Note: the PDK is modified. The flow below ran on ASAP7 with modified .lib files, in which the cells' delays, pin capacitances and power were randomly rescaled. The results are therefore not those of the original ASAP7. The other PDK files (.lef, .gds, wire RC) are unchanged.

File: src/rtl/count_event_logger_pkg.sv
// Shared constants and record-layout helpers for the counter event logger.
// Record layout, MSB first: {wrap, match, timestamp, count}.
package count_event_logger_pkg;

    localparam int DROP_W        = 8;
    localparam int REC_COUNT_LSB = 0;

    function automatic int rec_ts_lsb(input int cnt_w);
        return REC_COUNT_LSB + cnt_w;
    endfunction

    function automatic int rec_match_bit(input int cnt_w, input int ts_w);
        return rec_ts_lsb(cnt_w) + ts_w;
    endfunction

    function automatic int rec_wrap_bit(input int cnt_w, input int ts_w);
        return rec_match_bit(cnt_w, ts_w) + 1;
    endfunction

    function automatic int rec_width(input int cnt_w, input int ts_w);
        return cnt_w + ts_w + 2;
    endfunction

endpackage

File: src/rtl/count_event_logger_fifo.sv
// Show-ahead synchronous FIFO: rd_data always presents the head entry.
// A push into a full FIFO is only accepted when a pop frees a slot in the same cycle.
module sync_fifo_sa #(
    parameter int WIDTH = 8,
    parameter int DEPTH = 4
) (
    input  logic                     clk,
    input  logic                     reset,
    input  logic                     push,
    input  logic [WIDTH-1:0]         wr_data,
    input  logic                     pop,
    output logic [WIDTH-1:0]         rd_data,
    output logic                     full,
    output logic                     empty,
    output logic [$clog2(DEPTH):0]   level
);

    localparam int PTR_W = $clog2(DEPTH);
    localparam int LVL_W = PTR_W + 1;

    logic [WIDTH-1:0] mem_q [DEPTH];
    logic [WIDTH-1:0] mem_d [DEPTH];
    logic [PTR_W-1:0] wr_ptr_q, wr_ptr_d;
    logic [PTR_W-1:0] rd_ptr_q, rd_ptr_d;
    logic [LVL_W-1:0] level_q, level_d;
    logic             do_push, do_pop;

    assign empty   = (level_q == '0);
    assign full    = (level_q == LVL_W'(DEPTH));
    assign level   = level_q;
    assign rd_data = mem_q[rd_ptr_q];

    always_comb begin
        do_pop   = pop & ~empty;
        do_push  = push & (~full | do_pop);
        mem_d    = mem_q;
        wr_ptr_d = wr_ptr_q;
        rd_ptr_d = rd_ptr_q;
        level_d  = level_q;
        if (do_push) begin
            mem_d[wr_ptr_q] = wr_data;
            wr_ptr_d        = wr_ptr_q + PTR_W'(1);
        end
        if (do_pop) begin
            rd_ptr_d = rd_ptr_q + PTR_W'(1);
        end
        // Simultaneous push and pop leaves occupancy unchanged, including when full.
        case ({do_push, do_pop})
            2'b10:   level_d = level_q + LVL_W'(1);
            2'b01:   level_d = level_q - LVL_W'(1);
            default: level_d = level_q;
        endcase
    end

    always_ff @(posedge clk or posedge reset) begin
        if (reset) begin
            for (int i = 0; i < DEPTH; i++) begin
                mem_q[i] <= '0;
            end
            wr_ptr_q <= '0;
            rd_ptr_q <= '0;
            level_q  <= '0;
        end else begin
            mem_q    <= mem_d;
            wr_ptr_q <= wr_ptr_d;
            rd_ptr_q <= rd_ptr_d;
            level_q  <= level_d;
        end
    end

endmodule

File: src/rtl/count_event_logger.sv
// Watches the lab counter, timestamps wrap/match events and queues them for
// the reporting logic; events arriving while the queue is full are counted.
module count_event_logger
    import count_event_logger_pkg::*;
#(
    parameter int CNT_W = 4,
    parameter int DEPTH = 4,
    parameter int TS_W  = 8
) (
    input  logic                             clk,
    input  logic                             reset,
    input  logic                             en,
    input  logic [CNT_W-1:0]                 count_in,
    input  logic [CNT_W-1:0]                 cmp_val,
    output logic                             evt_valid,
    input  logic                             evt_ready,
    output logic [rec_width(CNT_W,TS_W)-1:0] evt_data,
    output logic [$clog2(DEPTH):0]           level,
    output logic [DROP_W-1:0]                drop_cnt
);

    localparam int REC_W     = rec_width(CNT_W, TS_W);
    localparam int TS_LSB    = rec_ts_lsb(CNT_W);
    localparam int MATCH_BIT = rec_match_bit(CNT_W, TS_W);
    localparam int WRAP_BIT  = rec_wrap_bit(CNT_W, TS_W);

    logic [TS_W-1:0]   ts_q, ts_d;
    logic [CNT_W-1:0]  prev_cnt_q, prev_cnt_d;
    logic              prev_vld_q, prev_vld_d;
    logic [DROP_W-1:0] drop_cnt_q, drop_cnt_d;
    logic              det_en, wrap, match, push, pop, drop;
    logic              fifo_full, fifo_empty;
    logic [REC_W-1:0]  rec;

    always_comb begin
        ts_d       = ts_q + TS_W'(1);
        prev_cnt_d = prev_cnt_q;
        prev_vld_d = 1'b0;
        if (en) begin
            prev_cnt_d = count_in;
            prev_vld_d = 1'b1;
        end
    end

    // The first enabled cycle only primes prev_cnt, so no event can fire then.
    always_comb begin
        det_en = en & prev_vld_q;
        wrap   = det_en && (prev_cnt_q == {CNT_W{1'b1}}) && (count_in == '0);
        match  = det_en && (count_in == cmp_val) && (count_in != prev_cnt_q);
        push   = wrap | match;
        rec                            = '0;
        rec[REC_COUNT_LSB +: CNT_W]    = count_in;
        rec[TS_LSB +: TS_W]            = ts_q;
        rec[MATCH_BIT]                 = match;
        rec[WRAP_BIT]                  = wrap;
    end

    always_comb begin
        pop        = evt_valid & evt_ready;
        drop       = push & fifo_full & ~pop;
        drop_cnt_d = drop_cnt_q;
        if (drop && (drop_cnt_q != {DROP_W{1'b1}})) begin
            drop_cnt_d = drop_cnt_q + DROP_W'(1);
        end
    end

    always_ff @(posedge clk or posedge reset) begin
        if (reset) begin
            ts_q       <= '0;
            prev_cnt_q <= '0;
            prev_vld_q <= 1'b0;
            drop_cnt_q <= '0;
        end else begin
            ts_q       <= ts_d;
            prev_cnt_q <= prev_cnt_d;
            prev_vld_q <= prev_vld_d;
            drop_cnt_q <= drop_cnt_d;
        end
    end

    sync_fifo_sa #(
        .WIDTH (REC_W),
        .DEPTH (DEPTH)
    ) u_fifo (
        .clk     (clk),
        .reset   (reset),
        .push    (push),
        .wr_data (rec),
        .pop     (pop),
        .rd_data (evt_data),
        .full    (fifo_full),
        .empty   (fifo_empty),
        .level   (level)
    );

    assign evt_valid = ~fifo_empty;
    assign drop_cnt  = drop_cnt_q;

endmodule

File: config.mk
export PLATFORM = asap7
export DESIGN_NAME = count_event_logger
export DESIGN_NICKNAME = d
export VERILOG_FILES = /design/src/rtl/count_event_logger_pkg.sv /design/src/rtl/count_event_logger_fifo.sv /design/src/rtl/count_event_logger.sv
export SDC_FILE = /design/constraint.sdc
export NUM_CORES = 1
export LEC_CHECK = 0
export ABC_AREA = 1
export BUFFER_PORTS_ARGS = -buffer_cell BUFx2_ASAP7_75t_R
export CAP_MARGIN = 20
export CORE_ASPECT_RATIO = 0.6
export CORE_MARGIN = 1
export CORE_UTILIZATION = 56
export CORNER = WC
export CTS_BUF_LIST = BUFx4_ASAP7_75t_R
export CTS_CLUSTER_DIAMETER = 5
export DETAILED_ROUTE_END_ITERATION = 6
export GPL_TIMING_DRIVEN = 1
export PLACE_DENSITY_LB_ADDON = 0.1
export SLEW_MARGIN = 15
export SYNTH_ARGS = -nofsm -noshare
export SYNTH_HDL_FRONTEND = slang
export SYNTH_SLANG_ARGS = --single-unit
export WC_NLDM_LIB_FILES = /design/modified/asap7sc7p5t_AO_RVT_SS_nldm_211120.lib /design/modified/asap7sc7p5t_INVBUF_RVT_SS_nldm_220122.lib /design/modified/asap7sc7p5t_OA_RVT_SS_nldm_211120.lib /design/modified/asap7sc7p5t_SIMPLE_RVT_SS_nldm_211120.lib /design/modified/asap7sc7p5t_SEQ_RVT_SS_nldm_220123.lib
File: constraint.sdc
# times in ps, capacitances in fF
create_clock -name clk -period 690 [get_ports clk]
set_input_delay 138 -clock clk [delete_from_list [all_inputs] [get_ports clk]]
set_output_delay 138 -clock clk [all_outputs]
set_load 0.5 [all_outputs]
File: asap7_excerpts/config.mk
# Some lines of asap7/config.mk
# The design's config.mk overrides what is set with ?=.
export DONT_USE_CELLS          = *x1p*_ASAP7* *xp*_ASAP7*
export DONT_USE_CELLS          += SDF* ICG*
export PLACE_DENSITY ?= 0.60
export MIN_ROUTING_LAYER       ?= M2
export MIN_CLK_ROUTING_LAYER   ?= M4
export MAX_ROUTING_LAYER       ?= M7
File: asap7_excerpts/tech.lef
# Some lines of asap7/lef/asap7_tech_1x_201209.lef
LAYER M2
  TYPE ROUTING ;
  DIRECTION HORIZONTAL ;
  WIDTH 0.018 ;
  PITCH 0.045 0.036 ;
END M2
LAYER M3
  TYPE ROUTING ;
  DIRECTION VERTICAL ;
  PITCH 0.036 ;
  WIDTH 0.018 ;
END M3
LAYER M4
  TYPE ROUTING ;
  DIRECTION HORIZONTAL ;
  PITCH 0.048 ;
  WIDTH 0.024 ;
END M4
LAYER M5
  TYPE ROUTING ;
  DIRECTION VERTICAL ;
  PITCH 0.048 ;
  WIDTH 0.024 ;
END M5
LAYER M6
  TYPE ROUTING ;
  DIRECTION HORIZONTAL ;
  PITCH 0.064 ;
  WIDTH 0.032 ;
END M6
LAYER M7
  TYPE ROUTING ;
  DIRECTION VERTICAL ;
  PITCH 0.064 ;
  WIDTH 0.032 ;
  TYPE ROUTING ;
  DIRECTION VERTICAL ;
END M7
# Some lines of asap7/lef/asap7sc7p5t_28_R_1x_220121a.lef
SITE asap7sc7p5t
  CLASS CORE ;
  SIZE 0.054 BY 0.270 ;
END asap7sc7p5t
File: asap7_excerpts/setRC.tcl
# Some lines of asap7/setRC.tcl
# Resistance in kohm and capacitance in fF, per um of wire. Final timing uses extracted values instead.
set_layer_rc -layer M2 -resistance 4.62311E-02 -capacitance 1.84542E-01
set_layer_rc -layer M3 -resistance 3.63251E-02 -capacitance 1.53955E-01
set_layer_rc -layer M4 -resistance 2.03083E-02 -capacitance 1.89434E-01
set_layer_rc -layer M5 -resistance 1.93005E-02 -capacitance 1.71593E-01
set_layer_rc -layer M6 -resistance 1.18619E-02 -capacitance 1.76146E-01
set_layer_rc -layer M7 -resistance 1.25311E-02 -capacitance 1.47030E-01
set_wire_rc -signal -resistance 3.23151E-02 -capacitance 1.73323E-01
set_wire_rc -clock -resistance 5.13971E-02 -capacitance 1.44549E-01
File: asap7_excerpts/modified/cells.lib
/* Modified .lib (not the original ASAP7 values) */
/* Excerpt of the modified library that the flow read. It holds, for a selection of cell families,
   the type with the most instances after synthesis (run 1). It also covers part of the worst setup
   path after layout (run 1). Some of that path's arcs have their delay table, with only the index
   points near the path's slews and loads. Of an arc's conditions, only those that set its delay on
   the path are kept. The other tables are samples, cut to their first index points. All files have
   the units and conditions of the first. Other cells, attributes and tables are omitted. */
/* /design/modified/asap7sc7p5t_AO_RVT_SS_nldm_211120.lib (modified) */
library (asap7sc7p5t_AO_RVT_SS_nldm_211120) {
  delay_model : table_lookup;
  capacitive_load_unit (1,ff);
  leakage_power_unit : "1pW";
  time_unit : "1ps";
  voltage_unit : "1V";
  input_threshold_pct_fall : 50;
  input_threshold_pct_rise : 50;
  nom_voltage : 0.63;
  output_threshold_pct_fall : 50;
  output_threshold_pct_rise : 50;
  slew_lower_threshold_pct_fall : 10;
  slew_lower_threshold_pct_rise : 10;
  slew_upper_threshold_pct_fall : 90;
  slew_upper_threshold_pct_rise : 90;
  lu_table_template (delay_template_7x7_x1) {
    variable_1 : input_net_transition;
    variable_2 : total_output_net_capacitance;
  }
  power_lut_template (power_template_7x7_x1) {
    variable_1 : input_transition_time;
    variable_2 : total_output_net_capacitance;
  }
  cell (AO21x1_ASAP7_75t_R) {
    area : 0.08748;
    leakage_power () {
      value : 1037.12;
    }
    pin (Y) {
      direction : output;
      function : "(A1 * A2) + (B)";
      timing () {
        related_pin : "B";
        timing_sense : positive_unate;
        timing_type : combinational;
        when : "(!A1 * A2)";
        cell_fall (delay_template_7x7_x1) {
          index_1 ("5, 10, 20, 40, 80");
          index_2 ("0.72, 1.44");
          values ( \
            "32.8586, 37.7248", \
            "34.1843, 39.037", \
            "36.6457, 41.5105", \
            "41.5878, 46.455", \
            "48.7202, 53.9403" \
          );
        }
      }
      internal_power () {
        related_pin : "B";
        when : "(!A1 * !A2)";
        rise_power (power_template_7x7_x1) {
          index_1 ("5, 10");
          index_2 ("0.72, 1.44, 2.88");
          values ( \
            "0.073485, 0.0758956, 0.0777379", \
            "0.0713564, 0.0738603, 0.0758767" \
          );
        }
      }
    }
    pin (A1) {
      direction : input;
      capacitance : 0.493926;
    }
    pin (A2) {
      direction : input;
      capacitance : 0.507122;
    }
    pin (B) {
      direction : input;
      capacitance : 0.507975;
    }
  }
}
/* /design/modified/asap7sc7p5t_INVBUF_RVT_SS_nldm_220122.lib (modified) */
library (asap7sc7p5t_INVBUF_RVT_SS_nldm_211120) {
  lu_table_template (delay_template_7x7_x1) {
    variable_1 : input_net_transition;
    variable_2 : total_output_net_capacitance;
  }
  cell (BUFx2_ASAP7_75t_R) {
    area : 0.0729;
    leakage_power () {
      value : 1867.04;
    }
    pin (Y) {
      direction : output;
      function : "A";
      timing () {
        related_pin : "A";
        timing_sense : positive_unate;
        timing_type : combinational;
        cell_rise (delay_template_7x7_x1) {
          index_1 ("20, 40");
          index_2 ("1.44, 2.88, 5.76");
          values ( \
            "39.1651, 46.0732, 58.7403", \
            "48.0796, 55.0146, 67.6935" \
          );
        }
      }
    }
    pin (A) {
      direction : input;
      capacitance : 0.379875;
    }
  }
  cell (INVx1_ASAP7_75t_R) {
    area : 0.04374;
    leakage_power () {
      value : 495.011;
    }
    pin (Y) {
      direction : output;
      function : "!A";
    }
    pin (A) {
      direction : input;
      capacitance : 0.497739;
    }
  }
  cell (INVx2_ASAP7_75t_R) {
    area : 0.05832;
    pin (Y) {
      direction : output;
      function : "!A";
      timing () {
        related_pin : "A";
        timing_sense : negative_unate;
        timing_type : combinational;
        cell_fall (delay_template_7x7_x1) {
          index_1 ("40, 80");
          index_2 ("2.88, 5.76");
          values ( \
            "36.9888, 51.0464", \
            "50.5941, 70.1565" \
          );
        }
      }
    }
    pin (A) {
      direction : input;
      capacitance : 0.95405;
    }
  }
}
/* /design/modified/asap7sc7p5t_OA_RVT_SS_nldm_211120.lib (modified) */
library (asap7sc7p5t_OA_RVT_SS_nldm_211120) {
  lu_table_template (delay_template_7x7_x1) {
    variable_1 : input_net_transition;
    variable_2 : total_output_net_capacitance;
  }
  cell (OAI21x1_ASAP7_75t_R) {
    area : 0.11664;
    leakage_power () {
      value : 1355.54;
    }
    pin (Y) {
      direction : output;
      function : "(!A1 * !A2) + (!B)";
      timing () {
        related_pin : "A1";
        timing_sense : negative_unate;
        timing_type : combinational;
        cell_rise (delay_template_7x7_x1) {
          index_1 ("5, 10");
          index_2 ("0.72, 1.44, 2.88");
          values ( \
            "21.0058, 27.5057, 40.306", \
            "22.9668, 29.4359, 42.3281" \
          );
        }
      }
    }
    pin (A1) {
      direction : input;
      capacitance : 0.945981;
    }
    pin (A2) {
      direction : input;
      capacitance : 0.804418;
    }
    pin (B) {
      direction : input;
      capacitance : 1.07416;
    }
  }
}
/* /design/modified/asap7sc7p5t_SIMPLE_RVT_SS_nldm_211120.lib (modified) */
library (asap7sc7p5t_SIMPLE_RVT_SS_nldm_211120) {
  lu_table_template (delay_template_7x7_x1) {
    variable_1 : input_net_transition;
    variable_2 : total_output_net_capacitance;
  }
  power_lut_template (power_template_7x7_x1) {
    variable_1 : input_transition_time;
    variable_2 : total_output_net_capacitance;
  }
  cell (AND2x2_ASAP7_75t_R) {
    area : 0.08748;
    leakage_power () {
      value : 1445.41;
    }
    pin (Y) {
      direction : output;
      function : "(A * B)";
      timing () {
        related_pin : "A";
        timing_sense : positive_unate;
        timing_type : combinational;
        cell_rise (delay_template_7x7_x1) {
          index_1 ("5, 10");
          index_2 ("1.44, 2.88, 5.76");
          values ( \
            "47.0305, 56.4606, 73.0699", \
            "49.4004, 58.8259, 75.4468" \
          );
        }
      }
    }
    pin (A) {
      direction : input;
      capacitance : 0.290872;
    }
    pin (B) {
      direction : input;
      capacitance : 0.318752;
    }
  }
  cell (NAND2x1_ASAP7_75t_R) {
    area : 0.08748;
    leakage_power () {
      value : 1111.69;
    }
    pin (Y) {
      direction : output;
      function : "(!A) + (!B)";
      timing () {
        related_pin : "A";
        timing_sense : negative_unate;
        timing_type : combinational;
        cell_rise (delay_template_7x7_x1) {
          index_1 ("5, 10, 20");
          index_2 ("0.72, 1.44, 2.88");
          values ( \
            "15.0962, 19.883, 29.2549", \
            "16.7544, 21.5823, 30.9931", \
            "20.3222, 25.1208, 34.5319" \
          );
        }
      }
    }
    pin (A) {
      direction : input;
      capacitance : 0.832409;
    }
    pin (B) {
      direction : input;
      capacitance : 0.832;
    }
  }
  cell (NOR2x1_ASAP7_75t_R) {
    area : 0.08748;
    leakage_power () {
      value : 1122.6;
    }
    pin (Y) {
      direction : output;
      function : "(!A * !B)";
      timing () {
        related_pin : "A";
        timing_sense : negative_unate;
        timing_type : combinational;
        cell_rise (delay_template_7x7_x1) {
          index_1 ("5, 10");
          index_2 ("0.72, 1.44");
          values ( \
            "13.3869, 17.851", \
            "14.9537, 19.4509" \
          );
        }
      }
      internal_power () {
        related_pin : "B";
        rise_power (power_template_7x7_x1) {
          index_1 ("5, 10");
          index_2 ("0.72, 1.44, 2.88");
          values ( \
            "0.239944, 0.243436, 0.245354", \
            "0.233511, 0.2377, 0.241204" \
          );
        }
      }
    }
    pin (A) {
      direction : input;
      capacitance : 0.752164;
    }
    pin (B) {
      direction : input;
      capacitance : 0.764523;
    }
  }
  cell (OR5x1_ASAP7_75t_R) {
    area : 0.11664;
    leakage_power () {
      value : 846.77;
    }
    pin (Y) {
      direction : output;
      function : "(A) + (B) + (C) + (D) + (E)";
      timing () {
        related_pin : "A";
        timing_sense : positive_unate;
        timing_type : combinational;
        cell_rise (delay_template_7x7_x1) {
          index_1 ("5, 10, 20");
          index_2 ("0.72, 1.44");
          values ( \
            "29.6797, 36.0449", \
            "31.9264, 38.2974", \
            "36.6527, 42.9921" \
          );
        }
      }
    }
    pin (A) {
      direction : input;
      capacitance : 0.463736;
    }
    pin (B) {
      direction : input;
      capacitance : 0.417349;
    }
    pin (C) {
      direction : input;
      capacitance : 0.415866;
    }
    pin (D) {
      direction : input;
      capacitance : 0.417095;
    }
    pin (E) {
      direction : input;
      capacitance : 0.452803;
    }
  }
  cell (TIEHIx1_ASAP7_75t_R) {
    area : 0.04374;
    leakage_power () {
      value : 1.23009;
    }
    pin (H) {
      direction : output;
      function : "1";
    }
  }
  cell (XOR2x2_ASAP7_75t_R) {
    area : 0.16038;
    leakage_power () {
      value : 2238.24;
    }
    pin (Y) {
      direction : output;
      function : "(A * !B) + (!A * B)";
      timing () {
        related_pin : "A";
        timing_sense : positive_unate;
        timing_type : combinational;
        when : "!B";
        cell_rise (delay_template_7x7_x1) {
          index_1 ("5, 10, 20");
          index_2 ("1.44, 2.88");
          values ( \
            "30.1288, 35.6977", \
            "31.4573, 37.0143", \
            "33.7459, 39.3026" \
          );
        }
      }
    }
    pin (A) {
      direction : input;
      capacitance : 0.745584;
    }
    pin (B) {
      direction : input;
      capacitance : 0.793017;
    }
  }
}
/* /design/modified/asap7sc7p5t_SEQ_RVT_SS_nldm_220123.lib (modified) */
library (asap7sc7p5t_SEQ_RVT_SS_nldm_220123) {
  lu_table_template (delay_template_7x7) {
    variable_1 : input_net_transition;
    variable_2 : total_output_net_capacitance;
  }
  power_lut_template (passive_power_template_7x1) {
    variable_1 : input_transition_time;
  }
  cell (DFFASRHQNx1_ASAP7_75t_R) {
    area : 0.37908;
    leakage_power () {
      value : 5045.53;
    }
    pin (QN) {
      direction : output;
      function : "IQN";
      timing () {
        related_pin : "CLK";
        timing_sense : non_unate;
        timing_type : rising_edge;
        cell_rise (delay_template_7x7) {
          index_1 ("20, 40, 80");
          index_2 ("0.72, 1.44, 2.88");
          values ( \
            "114.17, 125.666, 144.673", \
            "123.959, 135.426, 154.429", \
            "139.326, 150.794, 169.801" \
          );
        }
      }
    }
    pin (CLK) {
      direction : input;
      capacitance : 0.416623;
      internal_power () {
        when : "(!D * !RESETN * !SETN * !QN)";
        rise_power (passive_power_template_7x1) {
          index_1 ("5, 10");
          values ( \
            "0.199532, 0.198054" \
          );
        }
      }
    }
    pin (D) {
      direction : input;
      capacitance : 0.506699;
    }
    pin (RESETN) {
      direction : input;
      capacitance : 0.675864;
    }
    pin (SETN) {
      direction : input;
      capacitance : 0.985354;
    }
    ff (IQN,IQNN) {
      clear : "!SETN";
      clocked_on : "CLK";
      next_state : "!D";
      preset : "!RESETN";
    }
  }
}
The following results are with the modified .lib, not the original.
* The excerpt's cells in the synthesized netlist (run 1)
** Instances and area
- DFFASRHQNx1 :: count 84, area 31.843 um^2
- AO21x1 :: count 79, area 6.911 um^2
- NOR2x1 :: count 71, area 6.211 um^2
- INVx1 :: count 32, area 1.400 um^2
- NAND2x1 :: count 29, area 2.537 um^2
- XOR2x2 :: count 17, area 2.726 um^2
- OAI21x1 :: count 17, area 1.983 um^2
- BUFx2 :: count 9, area 0.656 um^2
- AND2x2 :: count 4, area 0.350 um^2
- INVx2 :: count 2, area 0.117 um^2
- OR5x1 :: count 1, area 0.117 um^2
- TIEHIx1 :: count 1, area 0.044 um^2
- types not in the excerpt (13) :: count 81, area 10.789 um^2
- total :: count 427, area 65.683 um^2

* Cell delays on the worst setup path of the routed design (run 1)
Loads are pin plus wire capacitance. Wire resistance can move a delay away from a plain table lookup.
** Launch
- Path type :: flip-flop to output port
- Clock arrival at the launching flip-flop :: 120.0 ps
** Arc by arc
- DFFASRHQNx1 :: timing arc CLK -> QN, edges rise -> rise, wire delay to the input 0.0 ps, input slew 48.0 ps, load 1.83 fF, cell delay 143.6 ps
- INVx2 :: timing arc A -> Y, edges rise -> fall, wire delay to the input 0.0 ps, input slew 66.9 ps, load 3.68 fF, cell delay 51.0 ps
- BUFx6f :: timing arc A -> Y, edges fall -> fall, wire delay to the input 0.1 ps, input slew 56.7 ps, load 11.38 fF, cell delay 63.2 ps
- AO21x1 :: timing arc B -> Y, edges fall -> fall, wire delay to the input 2.2 ps, input slew 38.2 ps, load 0.67 fF, cell delay 40.8 ps
- AO21x1 :: timing arc B -> Y, edges fall -> fall, wire delay to the input 0.1 ps, input slew 16.9 ps, load 0.95 fF, cell delay 37.4 ps
- NAND2x1 :: timing arc A -> Y, edges fall -> rise, wire delay to the input 0.1 ps, input slew 19.7 ps, load 0.96 fF, cell delay 21.8 ps
- BUFx2 :: timing arc A -> Y, edges rise -> rise, wire delay to the input 0.1 ps, input slew 25.0 ps, load 0.62 fF, cell delay 37.4 ps
** At the end point
- Data arrival time :: 517.9 ps
- Data required time :: 552.0 ps
- Slack :: 34.1 ps

The following results are with the modified .lib, not the original.
==> metrics.md, run 1 <==
| Metric | Value |
|---|---|
| Result of the run | completed |
| CP Max Fanout | 12 |
| Global router's overall resource usage | 0.0881 |
| Routed Wire Length | approximately 1.2 mm |
| Congestion Overflow GR | 0 |
| Count of endpoints failing setup in the final report | 0 |
| Post-route antenna net violation count | 0 |
| #FFs+latches synth | 84 |
| Launch point of the worst path | u_fifo.rd_ptr_q[0] |
| HPWL Detailed | 817 um |
| Effective utilization at floorplan | 0.582 |
| PortBufs | 37 |
| Tightest Hold Check Type | input port to register |
| Proportion of netlist area held by the largest area contributor | 0.485 |
| Worst-case headroom to the max-slew limit | 0.280 |
| Filler instances | 616 |
| Min cycle time layout | ~660 ps |
| Required time worst endpoint | 552 ps |
| Class of the most critical setup path | register to output port |
| Routed length per placed instance | approximately 1.9 um |
| Worst ir drop on vdd | 0.00188 V |
| Post-CTS setup-driven buffer insertion count | 0 |
| Reg-to-reg critical path startpoint | u_fifo.level[0] |
| Root Buffer Master | BUFx4_ASAP7_75t_R |
| Number of warnings issued by yosys | 1 |
| Post-synthesis instance total | 427 |
| TritonCTS Buffers | 9 |
| Post-synthesis cell type count | 25 |
| Number of top-level pins | 38 |
| Leakage power summed over all cells | between 600 and 700 nW |
| Clk sinks | 84 |
| Total power density per cell area | ~5000 mW/mm^2 |
| Worst Setup Slack, final | 34.1 ps |
| Number of nets in the final layout | 561 |
| Capturing point of the worst reg2reg path | u_fifo.wr_ptr_q[1] |
| Placed Instance Area | 72.7 um^2 |
| Post-route design area | 74.1 um^2 |
| Total number of vias | 4175 |
| TritonCTS clock tree | done |
| Total number of H-tree levels | 3 |
| Drt pass-1 iters | 3 |
| Unrepaired setup endpoints after global routing | false |
| Clock transition at the registers of the reported paths | 48 ps |
| Total power | 369 uW |
| Number of buffers between clock root and the deepest sink | 2 |
| Pin count of the biggest net entering global routing | 52 |
| Data arrival time of the critical path | 518 ps |
| Worst-Margin Slew | 230 ps |
| First-pass GRT wire length | 1.89 mm |
| Kind of start point of the critical path | register |
| Fmax achieved | 1.52 GHz |
| Routability congestion estimate | 0.556 |
| Sequential fraction of the synthesis area | 0.485 |
| Synth-to-Final Area Change | 12.8% |
| Overall die height | 10.4 um |
| Clock Skew | around 8.4 ps |
| Final hold viol count | 0 |
| Reported max-cap violation count | 0 |
| Number of pins with negative max-slew slack in the final report | 0 |
| Cell area after technology mapping | 65.7 um^2 |
| Initial drt markers | 98 |
| Post-Synthesis Mean Instance Area | 0.154 um^2 |
| Final Cycle Share | 0.951 |
| Library cell occupying the most area in the post-synthesis netlist | DFFASRHQNx1_ASAP7_75t_R |
| Endpoint type of the worst setup path | output port |
| Reg2reg path depth | 7 |
| DR vias/cell | 6.81 |
| Total Die Area | 166 um^2 |
| Antenna diodes | 0 |
| Vias in the first global route | between 3000 and 4000 |
| Final setup TNS | 0 ps |
| Register-to-register path setup slack | 38 ps |
| Area contributors post-synth | DFFASRHQNx1_ASAP7_75t_R (48%), AO21x1_ASAP7_75t_R (11%), NOR2x1_ASAP7_75t_R (9.5%) |
| Number of standard-cell rows in the floorplan | 30 |
| Clock network latency to the later pin of the worst-skew pair | between 100 and 150 ps |
| Floorplan die width | 16.0 um |
| Fraction of final layout cells with drive strength greater than 1 | 0.188 |
| Setup crit end | evt_data[1] |
| DRC violations left | 0 |
| Placeable core area | 113 um^2 |
| Util after Layout | 0.657 |
| Setup Slack @ Placement | roughly 51 ps |
## placed cells by master (no fill, tap or decap), types with 5 or more instances in the layout
cell                     count
BUFx4_ASAP7_75t_R           10
AOI21x1_ASAP7_75t_R         46
NAND2x1_ASAP7_75t_R         29
INVx4_ASAP7_75t_R            5
XOR2x2_ASAP7_75t_R          17
OAI21x1_ASAP7_75t_R         17
INVx2_ASAP7_75t_R            5
BUFx2_ASAP7_75t_R           37
TIEHIx1_ASAP7_75t_R         84
INVx1_ASAP7_75t_R           29
DFFASRHQNx1_ASAP7_75t_R     84
AO21x1_ASAP7_75t_R          79
BUFx6f_ASAP7_75t_R          13
NOR2x1_ASAP7_75t_R          71
## per-layer routing
metal,global-route usage,up-vias,routed length [um]
M1,-,1529,-
M2,0.224,2352,466
M3,0.162,259,537
M4,0.0280,35,126
M5,0.0187,0,23
M6,0,0,0
M7,0,-,0
## cell type report
| cell class | count | area [um^2] | share of cell area |
|---|---|---|---|
| tap | 60 | 1.75 | 0.0236 |
| timing repair buffer | 50 | 4.59 | 0.0620 |
| inverter | 37 | 1.85 | 0.0250 |
| sequential | 84 | 31.8 | 0.430 |
| clock buffer | 10 | 1.02 | 0.0138 |
| tie | 84 | 3.67 | 0.0496 |
| multi-input combinational | 283 | 29.0 | 0.391 |
| clock inverter | 5 | 0.394 | 0.00531 |
## registers in the layout (all words and copies together) (netlist names)
signal / flops
ts_q: 8
u_fifo.rd_ptr_q: 2
u_fifo.mem_q: 56
prev_cnt_q: 4
prev_vld_q: 1
u_fifo.level: 3
u_fifo.wr_ptr_q: 2
drop_cnt: 8
## worst max-delay path, stage by stage, from the launching register on
cell,delay [ps]
DFFASRHQNx1_ASAP7_75t_R,144
INVx2_ASAP7_75t_R,51
BUFx6f_ASAP7_75t_R,63
AO21x1_ASAP7_75t_R,41
AO21x1_ASAP7_75t_R,37
NAND2x1_ASAP7_75t_R,22
BUFx2_ASAP7_75t_R,37
## per-stage QoR
stage / hold WS [ps] / std cells
floorplan: 107 / 510
global placement: 111 / 598
detailed placement: 112 / 598
CTS: 31.2 / 613
global route: 27.6 / 613
finish: 33.9 / 613
## kinds of logic after synthesis
| family | count (synthesis) | synth area share |
|---|---|---|
| XOR/XNOR | 24 | 0.0593 |
| other | 1 | 0.000666 |
| flip-flops | 84 | 0.485 |
| AO/OA/AOI/OAI | 142 | 0.217 |
| buffers and inverters | 59 | 0.0733 |
| AND/OR/NAND/NOR | 117 | 0.165 |
## Yosys cell counts
master	n
DFFASRHQNx1_ASAP7_75t_R	84
AO21x1_ASAP7_75t_R	79
NOR2x1_ASAP7_75t_R	71
AOI21x1_ASAP7_75t_R	46
INVx1_ASAP7_75t_R	32
NAND2x1_ASAP7_75t_R	29
OAI21x1_ASAP7_75t_R	17
XOR2x2_ASAP7_75t_R	17
BUFx2_ASAP7_75t_R	9
BUFx12f_ASAP7_75t_R	5
BUFx6f_ASAP7_75t_R	5
AND2x2_ASAP7_75t_R	4
NAND2x2_ASAP7_75t_R	4
XNOR2x2_ASAP7_75t_R	4
BUFx4f_ASAP7_75t_R	3
NOR3x1_ASAP7_75t_R	3
XNOR2x1_ASAP7_75t_R	3
AND3x1_ASAP7_75t_R	2
INVx2_ASAP7_75t_R	2
INVx4_ASAP7_75t_R	2
NOR2x2_ASAP7_75t_R	2
INVx3_ASAP7_75t_R	1
OR3x1_ASAP7_75t_R	1
OR5x1_ASAP7_75t_R	1
TIEHIx1_ASAP7_75t_R	1
## power by group
part / switching [mW] / internal (mW)
Clock: 0.0364 / 0.0245
Sequential: 0.0183 / 0.130
Combinational: 0.0768 / 0.0819
## repair_timing
item                       CTS  global route
resized for setup            0             1
hold buffers                 0             0
setup endpoints to repair    0            10
## worst min-delay path by stage
stage | start | cells past startpoint | endpoint | slack, ps
after detailed placement | u_fifo.mem_q[43] | 1 | u_fifo.mem_q[43] | 112
after floorplan | u_fifo.mem_q[15] | 1 | u_fifo.mem_q[15] | 107
after CTS | en | 1 | prev_vld_q | 31
after global routing | en | 1 | prev_vld_q | 28
final | en | 1 | prev_vld_q | 34
after global placement | u_fifo.mem_q[9] | 1 | u_fifo.mem_q[9] | 111
Note: power is estimated with default switching activity, not from simulation.
==> run 2: changes to the inputs <==
--- a/config.mk
+++ b/config.mk
@@ -10,7 +10,7 @@
 export CAP_MARGIN = 20
 export CORE_ASPECT_RATIO = 0.6
 export CORE_MARGIN = 1
-export CORE_UTILIZATION = 56
+export CORE_UTILIZATION = 62
 export CORNER = WC
 export CTS_BUF_LIST = BUFx4_ASAP7_75t_R
 export CTS_CLUSTER_DIAMETER = 5
==> constraint.sdc (replaced) <==
# times in ps, capacitances in fF
create_clock -name clk -period 699 [get_ports clk]
set_input_delay 139.8 -clock clk [delete_from_list [all_inputs] [get_ports clk]]
set_output_delay 139.8 -clock clk [all_outputs]
set_load 0.5 [all_outputs]
The following results are with the modified .lib, not the original.
==> metrics.md, run 2 (synthesis results as in run 1) <==
| Metric | Value |
|---|---|
| Result of the run | completed |
| Clock network latency to the later pin of the worst-skew pair | 121 ps (about the same) |
| Fmax achieved | 1.51 GHz |
| Unrepaired setup endpoints after global routing | false |
| DRC violations left | 0 (unchanged) |
| Final hold viol count | 0 (unchanged) |
| Clk sinks | 84 (unchanged) |
| CP Max Fanout | 13 (+1) |
| Number of standard-cell rows in the floorplan | 29 (-3.3%) |
| Min cycle time layout | 660 ps |
| Class of the most critical setup path | register to output port |
| Commonest non-fill, non-tap cells in the layout | DFFASRHQNx1_ASAP7_75t_R (84), TIEHIx1_ASAP7_75t_R (84), AO21x1_ASAP7_75t_R (79), NOR2x1_ASAP7_75t_R (71), AOI21x1_ASAP7_75t_R (46) |
| Number of nets in the final layout | 561 (unchanged) |
| Number of pins with negative max-slew slack in the final report | 0 (unchanged) |
| Total power density per cell area | 4880 mW/mm^2 (-2.0%) |
| Data arrival time of the critical path | 521 ps (+3 ps) |
| Reg-to-reg critical path startpoint | u_fifo.level[0] |
| HPWL Detailed | 834 um (+2.1%) |
| Root Buffer Master | BUFx4_ASAP7_75t_R |
| Placeable core area | 104 um^2 (-8.2%) |
| Register-to-register path setup slack | 57 ps (+19 ps) |
| Routed Wire Length | 1.16 mm (+0.17%) |
| Worst-Margin Slew | 209 ps (-21.6 ps) |
| Total Die Area | 152 um^2 (-8.2%) |
| Global router's overall resource usage | 0.101 (+0.0127) |
| Congestion Overflow GR | 0 (unchanged) |
| Vias in the first global route | 3872 (+0.26%) |
| Leakage power summed over all cells | 670 nW (about the same) |
| Number of top-level pins | 38 (unchanged) |
| Final setup TNS | 0 ps (unchanged) |
| Antenna diodes | 0 (unchanged) |
| Setup Slack @ Placement | 67.6 ps (+16.6 ps) |
| Routability congestion estimate | 0.567 (+1.9%) |
| Reported max-cap violation count | 0 (unchanged) |
| PortBufs | 37 (unchanged) |
| Post-route antenna net violation count | 0 (unchanged) |
| Required time worst endpoint | 559 ps (+7 ps) |
| DR vias/cell | 6.82 (+0.21%) |
| Final Cycle Share | 0.945 |
| TritonCTS clock tree | done |
| Fraction of final layout cells with drive strength greater than 1 | 0.188 (unchanged) |
| Drt pass-1 iters | 3 (unchanged) |
| Worst-case headroom to the max-slew limit | 0.348 (+0.0675) |
| Number of buffers between clock root and the deepest sink | 2 (unchanged) |
| First-pass GRT wire length | 1.94 mm (+2.9%) |
| Clock Skew | 7.10 ps (-1.25 ps) |
| Effective utilization at floorplan | 0.634 (+0.0520) |
| Capturing point of the worst reg2reg path | u_fifo.mem_q[9] |
| Util after Layout | 0.715 (+0.0578) |
| Floorplan die width | 15.3 um (-4.3%) |
| Flip-flop count of the largest register after layout | 56 (unchanged) |
| Synth-to-Final Area Change | 12.7% |
| Pin count of the biggest net entering global routing | 47 (-9.6%) |
| Worst ir drop on vdd | 0.00142 V (-24%) |
| Kind of start point of the critical path | register |
| Reg2reg path depth | 8 (+1) |
| Clock transition at the registers of the reported paths | 46 ps (-2 ps) |
| Most flops, register | u_fifo.mem_q |
| Total number of H-tree levels | 3 (unchanged) |
| Total number of vias | 4170 (-0.12%) |
| Count of endpoints failing setup in the final report | 0 (unchanged) |
| Endpoint type of the worst setup path | output port |
| TritonCTS Buffers | 9 (unchanged) |
| Initial drt markers | 69 (-30%) |
| Filler instances | 557 (-9.6%) |
| Overall die height | 9.97 um (-4.0%) |
| Tightest Hold Check Type | input port to async pin |
| Routed length per placed instance | 1.89 um (+0.50%) |
| Worst Setup Slack, final | 38.6 ps (+4.48 ps) |
## run 2: worst max-delay path by stage
stage	end	start	slack (ps)	depth (start not counted)
floorplan	u_fifo.mem_q[4]	en	134	11
global placement	u_fifo.mem_q[23]	count_in[3]	75	10
detailed placement	u_fifo.mem_q[9]	count_in[2]	68	10
CTS	evt_data[0]	u_fifo.rd_ptr_q[0]	18	6
global route	evt_data[0]	u_fifo.rd_ptr_q[0]	13	6
finish	evt_data[0]	u_fifo.rd_ptr_q[0]	39	6
## run 2: layout make-up
cell class                 count  area [um^2]  area share
sequential                    84         31.8       0.430
clock buffer                  11         1.12      0.0152
tie                           84         3.67      0.0496
timing repair buffer          50         4.59      0.0620
inverter                      37         1.85      0.0250
clock inverter                 4        0.262     0.00355
multi-input combinational    283         29.0       0.392
tap                           58         1.69      0.0228
## run 2: routing by layer
metal / routed length (um) / share of wire / global-route usage / up-vias
M4: 150 / 0.13 / 0.0357 / 34
M6: 0 / 0 / 0 / 0
M7: 0 / 0 / 0 / -
M1: - / - / - / 1533
M2: 439 / 0.38 / 0.255 / 2340
M5: 24 / 0.021 / 0.0223 / 0
M3: 542 / 0.47 / 0.185 / 263
## run 2: where the power goes
part	switching, mW	internal [mW]
Sequential	0.0182	0.128
Clock	0.0339	0.0249
Combinational	0.0754	0.0795
Total	0.128	0.233
## run 2: timing repair
item / in CTS / in global routing
setup buffers: 0 / 0
hold buffers: 0 / 0
gates resized for setup: 0 / 1
setup endpoints to repair: 0 / 2
## run 2: metrics by stage
stage / instance area [um^2] / hold slack [ps] / power, mW / cells
floorplan: 69.3 / 107 / 0.270 / 510
global placement: 72.6 / 110 / 0.302 / 596
detailed placement: 72.6 / 111 / 0.305 / 596
CTS: 74.0 / 53.8 / 0.362 / 611
global route: 74.0 / 50.2 / 0.375 / 611
finish: 74.0 / 52.3 / 0.361 / 611
## run 2: critical path, cell delays in order (launching register included)
cell	delay (ps)
DFFASRHQNx1_ASAP7_75t_R	147
INVx2_ASAP7_75t_R	48
BUFx6f_ASAP7_75t_R	61
AO21x1_ASAP7_75t_R	40
AO21x1_ASAP7_75t_R	39
NAND2x1_ASAP7_75t_R	22
BUFx2_ASAP7_75t_R	38
==> run 3: changes to the inputs <==
--- a/config.mk
+++ b/config.mk
@@ -10,9 +10,8 @@
 export CAP_MARGIN = 20
 export CORE_ASPECT_RATIO = 0.6
 export CORE_MARGIN = 1
-export CORE_UTILIZATION = 62
+export CORE_UTILIZATION = 60
 export CORNER = WC
-export CTS_BUF_LIST = BUFx4_ASAP7_75t_R
 export CTS_CLUSTER_DIAMETER = 5
 export DETAILED_ROUTE_END_ITERATION = 6
 export GPL_TIMING_DRIVEN = 1
The following results are with the modified .lib, not the original.
==> metrics.md, run 3 (synthesis results as in run 1) <==
| Metric | Value |
|---|---|
| Endpoint type of the worst setup path | output port |
| Setup Slack @ Placement | 52.5 ps (-15.1 ps) |
| HPWL Detailed | 882 um (+5.8%) |
| Total number of H-tree levels | 3 (unchanged) |
| Routed Wire Length | 1.21 mm (+4.9%) |
| Pin count of the biggest net entering global routing | 45 (-4.3%) |
| Vias in the first global route | 3831 (-1.1%) |
| Post-CTS setup-driven buffer insertion count | 0 (unchanged) |
| Routability congestion estimate | 0.558 (-1.4%) |
| Unrepaired setup endpoints after global routing | false |
| Footprint of the multi-input gates | 29.0 um^2 (unchanged) |
| Total Die Area | 157 um^2 (+2.8%) |
| Post-route antenna net violation count | 0 (unchanged) |
| Reg2reg path depth | 8 (unchanged) |
| Flip-flop count of the largest register after layout | 56 (unchanged) |
| Clock network latency to the later pin of the worst-skew pair | 119 ps (-2 ps) |
| Number of buffers between clock root and the deepest sink | 2 (unchanged) |
| Sequential Area | 31.8 um^2 (unchanged) |
| Count of endpoints failing setup in the final report | 0 (unchanged) |
| Min cycle time layout | 663 ps (+2.68 ps) |
| Clock transition at the registers of the reported paths | 45 ps (about the same) |
| Kind of start point of the critical path | register |
| Antenna diodes | 0 (unchanged) |
| Synth-to-Final Area Change | 13.9% |
| CP Max Fanout | 13 (unchanged) |
| Global router's overall resource usage | 0.100 (-0.000670) |
| Filler instances | 536 (-3.8%) |
| Congestion Overflow GR | 0 (unchanged) |
| DRC violations left | 0 (unchanged) |
| Reported max-cap violation count | 0 (unchanged) |
| Data arrival time of the critical path | 523 ps (+3 ps) |
| First-pass GRT wire length | 1.97 mm (+1.6%) |
| Final hold viol count | 0 (unchanged) |
| Number of top-level pins | 38 (unchanged) |
| Leakage power summed over all cells | 691 nW (+3.2%) |
| Clk sinks | 84 (unchanged) |
| Effective utilization at floorplan | 0.624 (-0.0102) |
| Total number of vias | 4257 (+2.1%) |
| Global-route M3 utilization | 0.183 (-0.00219) |
| TritonCTS Buffers | 9 (unchanged) |
| Drt pass-1 iters | 4 (+1) |
| Class of the most critical setup path | register to output port |
| Most flops, register | u_fifo.mem_q |
| Final Cycle Share | 0.949 (+0.00383) |
| Number of cells on the worst hold path | 1 |
| Most Crowded Layer GR | M2 |
| Fraction of final layout cells with drive strength greater than 1 | 0.190 (+0.00147) |
| Routed length per placed instance | 1.98 um (+4.8%) |
| Worst-Margin Slew | 195 ps (-14.2 ps) |
| Final setup TNS | 0 ps (unchanged) |
| PortBufs | 37 (unchanged) |
| Commonest non-fill, non-tap cells in the layout | DFFASRHQNx1_ASAP7_75t_R (84), TIEHIx1_ASAP7_75t_R (84), AO21x1_ASAP7_75t_R (79), NOR2x1_ASAP7_75t_R (71), AOI21x1_ASAP7_75t_R (46) |
| Initial drt markers | 150 (+120%) |
| Worst ir drop on vdd | 0.00187 V (+32%) |
| Number of standard-cell rows in the floorplan | 29 (unchanged) |
| Root Buffer Master | BUFx4_ASAP7_75t_R |
| Required time worst endpoint | 559 ps (about the same) |
| TritonCTS clock tree | done |
| M4 Usage GRT | 0.0328 (-0.00283) |
| Number of pins with negative max-slew slack in the final report | 0 (unchanged) |
| Overall die height | 10.1 um (+1.3%) |
| Total power density per cell area | 5110 mW/mm^2 (+4.8%) |
| Tightest Hold Check Type | input port to register |
| Fmax achieved | 1.51 GHz (-0.40%) |
| Floorplan die width | 15.5 um (+1.4%) |
| Worst-case headroom to the max-slew limit | 0.392 (+0.0443) |
| Result of the run | completed |
| M2 usage | 0.256 (+0.000703) |
| Placeable core area | 105 um^2 (+1.6%) |
| Worst Setup Slack, final | 35.9 ps (-2.68 ps) |
| DR vias/cell | 6.96 (+1.9%) |
| Number of nets in the final layout | 562 (+0.18%) |
| Clock Skew | 7.99 ps (+0.892 ps) |
run 3: changes by cell type in the layout (fill, tap and decap cells not counted), sizes merged:
cell / change
BUF: +5
INV: -4
run 3: power breakdown:
part	internal, mW	switching (mW)	leakage [nW]	total, mW
Combinational	0.0809	0.0765	364	0.158
Clock	0.0446	0.0333	37.1	0.0780
Sequential	0.128	0.0180	290	0.147
run 3: final timing paths:
check                                         to          startpoint  slack [ps]
worst min-delay path                  prev_vld_q                  en          38
max in group asynchronous          prev_cnt_q[3]               reset         451
min in group asynchronous        u_fifo.level[2]               reset          48
worst max-delay path                 evt_data[0]  u_fifo.rd_ptr_q[0]          36
worst max register to register  u_fifo.mem_q[51]     u_fifo.level[0]          38
worst min register to register  u_fifo.mem_q[34]             ts_q[2]         110
run 3: layout make-up:
cell class,count,area share
repair buffers,51,0.0633
multi-input cells,283,0.387
inverters,37,0.0248
well taps,58,0.0226
tie cells,84,0.0491
clock buffers,15,0.0271
flip-flops and latches,84,0.426
run 3: worst max-delay path: stages, from the launching register on:
cell and delay [ps]:
DFFASRHQNx1_ASAP7_75t_R 145, INVx2_ASAP7_75t_R 51, BUFx6f_ASAP7_75t_R 63, AO21x1_ASAP7_75t_R 40
AO21x1_ASAP7_75t_R 37, NAND2x1_ASAP7_75t_R 26, BUFx2_ASAP7_75t_R 42
run 3: stage by stage:
stage          utilization  area, um^2  power, mW  instances  hold slack (ps)
2_1_floorplan            -        69.3      0.270        510              107
3_3_place_gp         0.691        72.8      0.305        597              111
3_5_place_dp         0.691        72.8      0.308        597              111
4_1_cts              0.710        74.8      0.384        612             34.4
5_1_grt              0.711        74.8      0.397        612             28.3
6_report             0.711        74.8      0.382        612             38.2
run 3: routing by layer:
layer  share of wire  wire [um]  vias up
M5             0.023         28        0
M2              0.37        455     2364
M6                 0          0        0
M4              0.14        175       36
M3              0.46        554      326
M1                 -          -     1531
M7                 0          0        -
run 3: repair_timing:
| action | 4_1_cts | 5_1_grt |
|---|---|---|
| hold buffers | 0 | 0 |
| endpoints found under the setup margin | 0 | 1 |
| gates resized for setup | 0 | 1 |
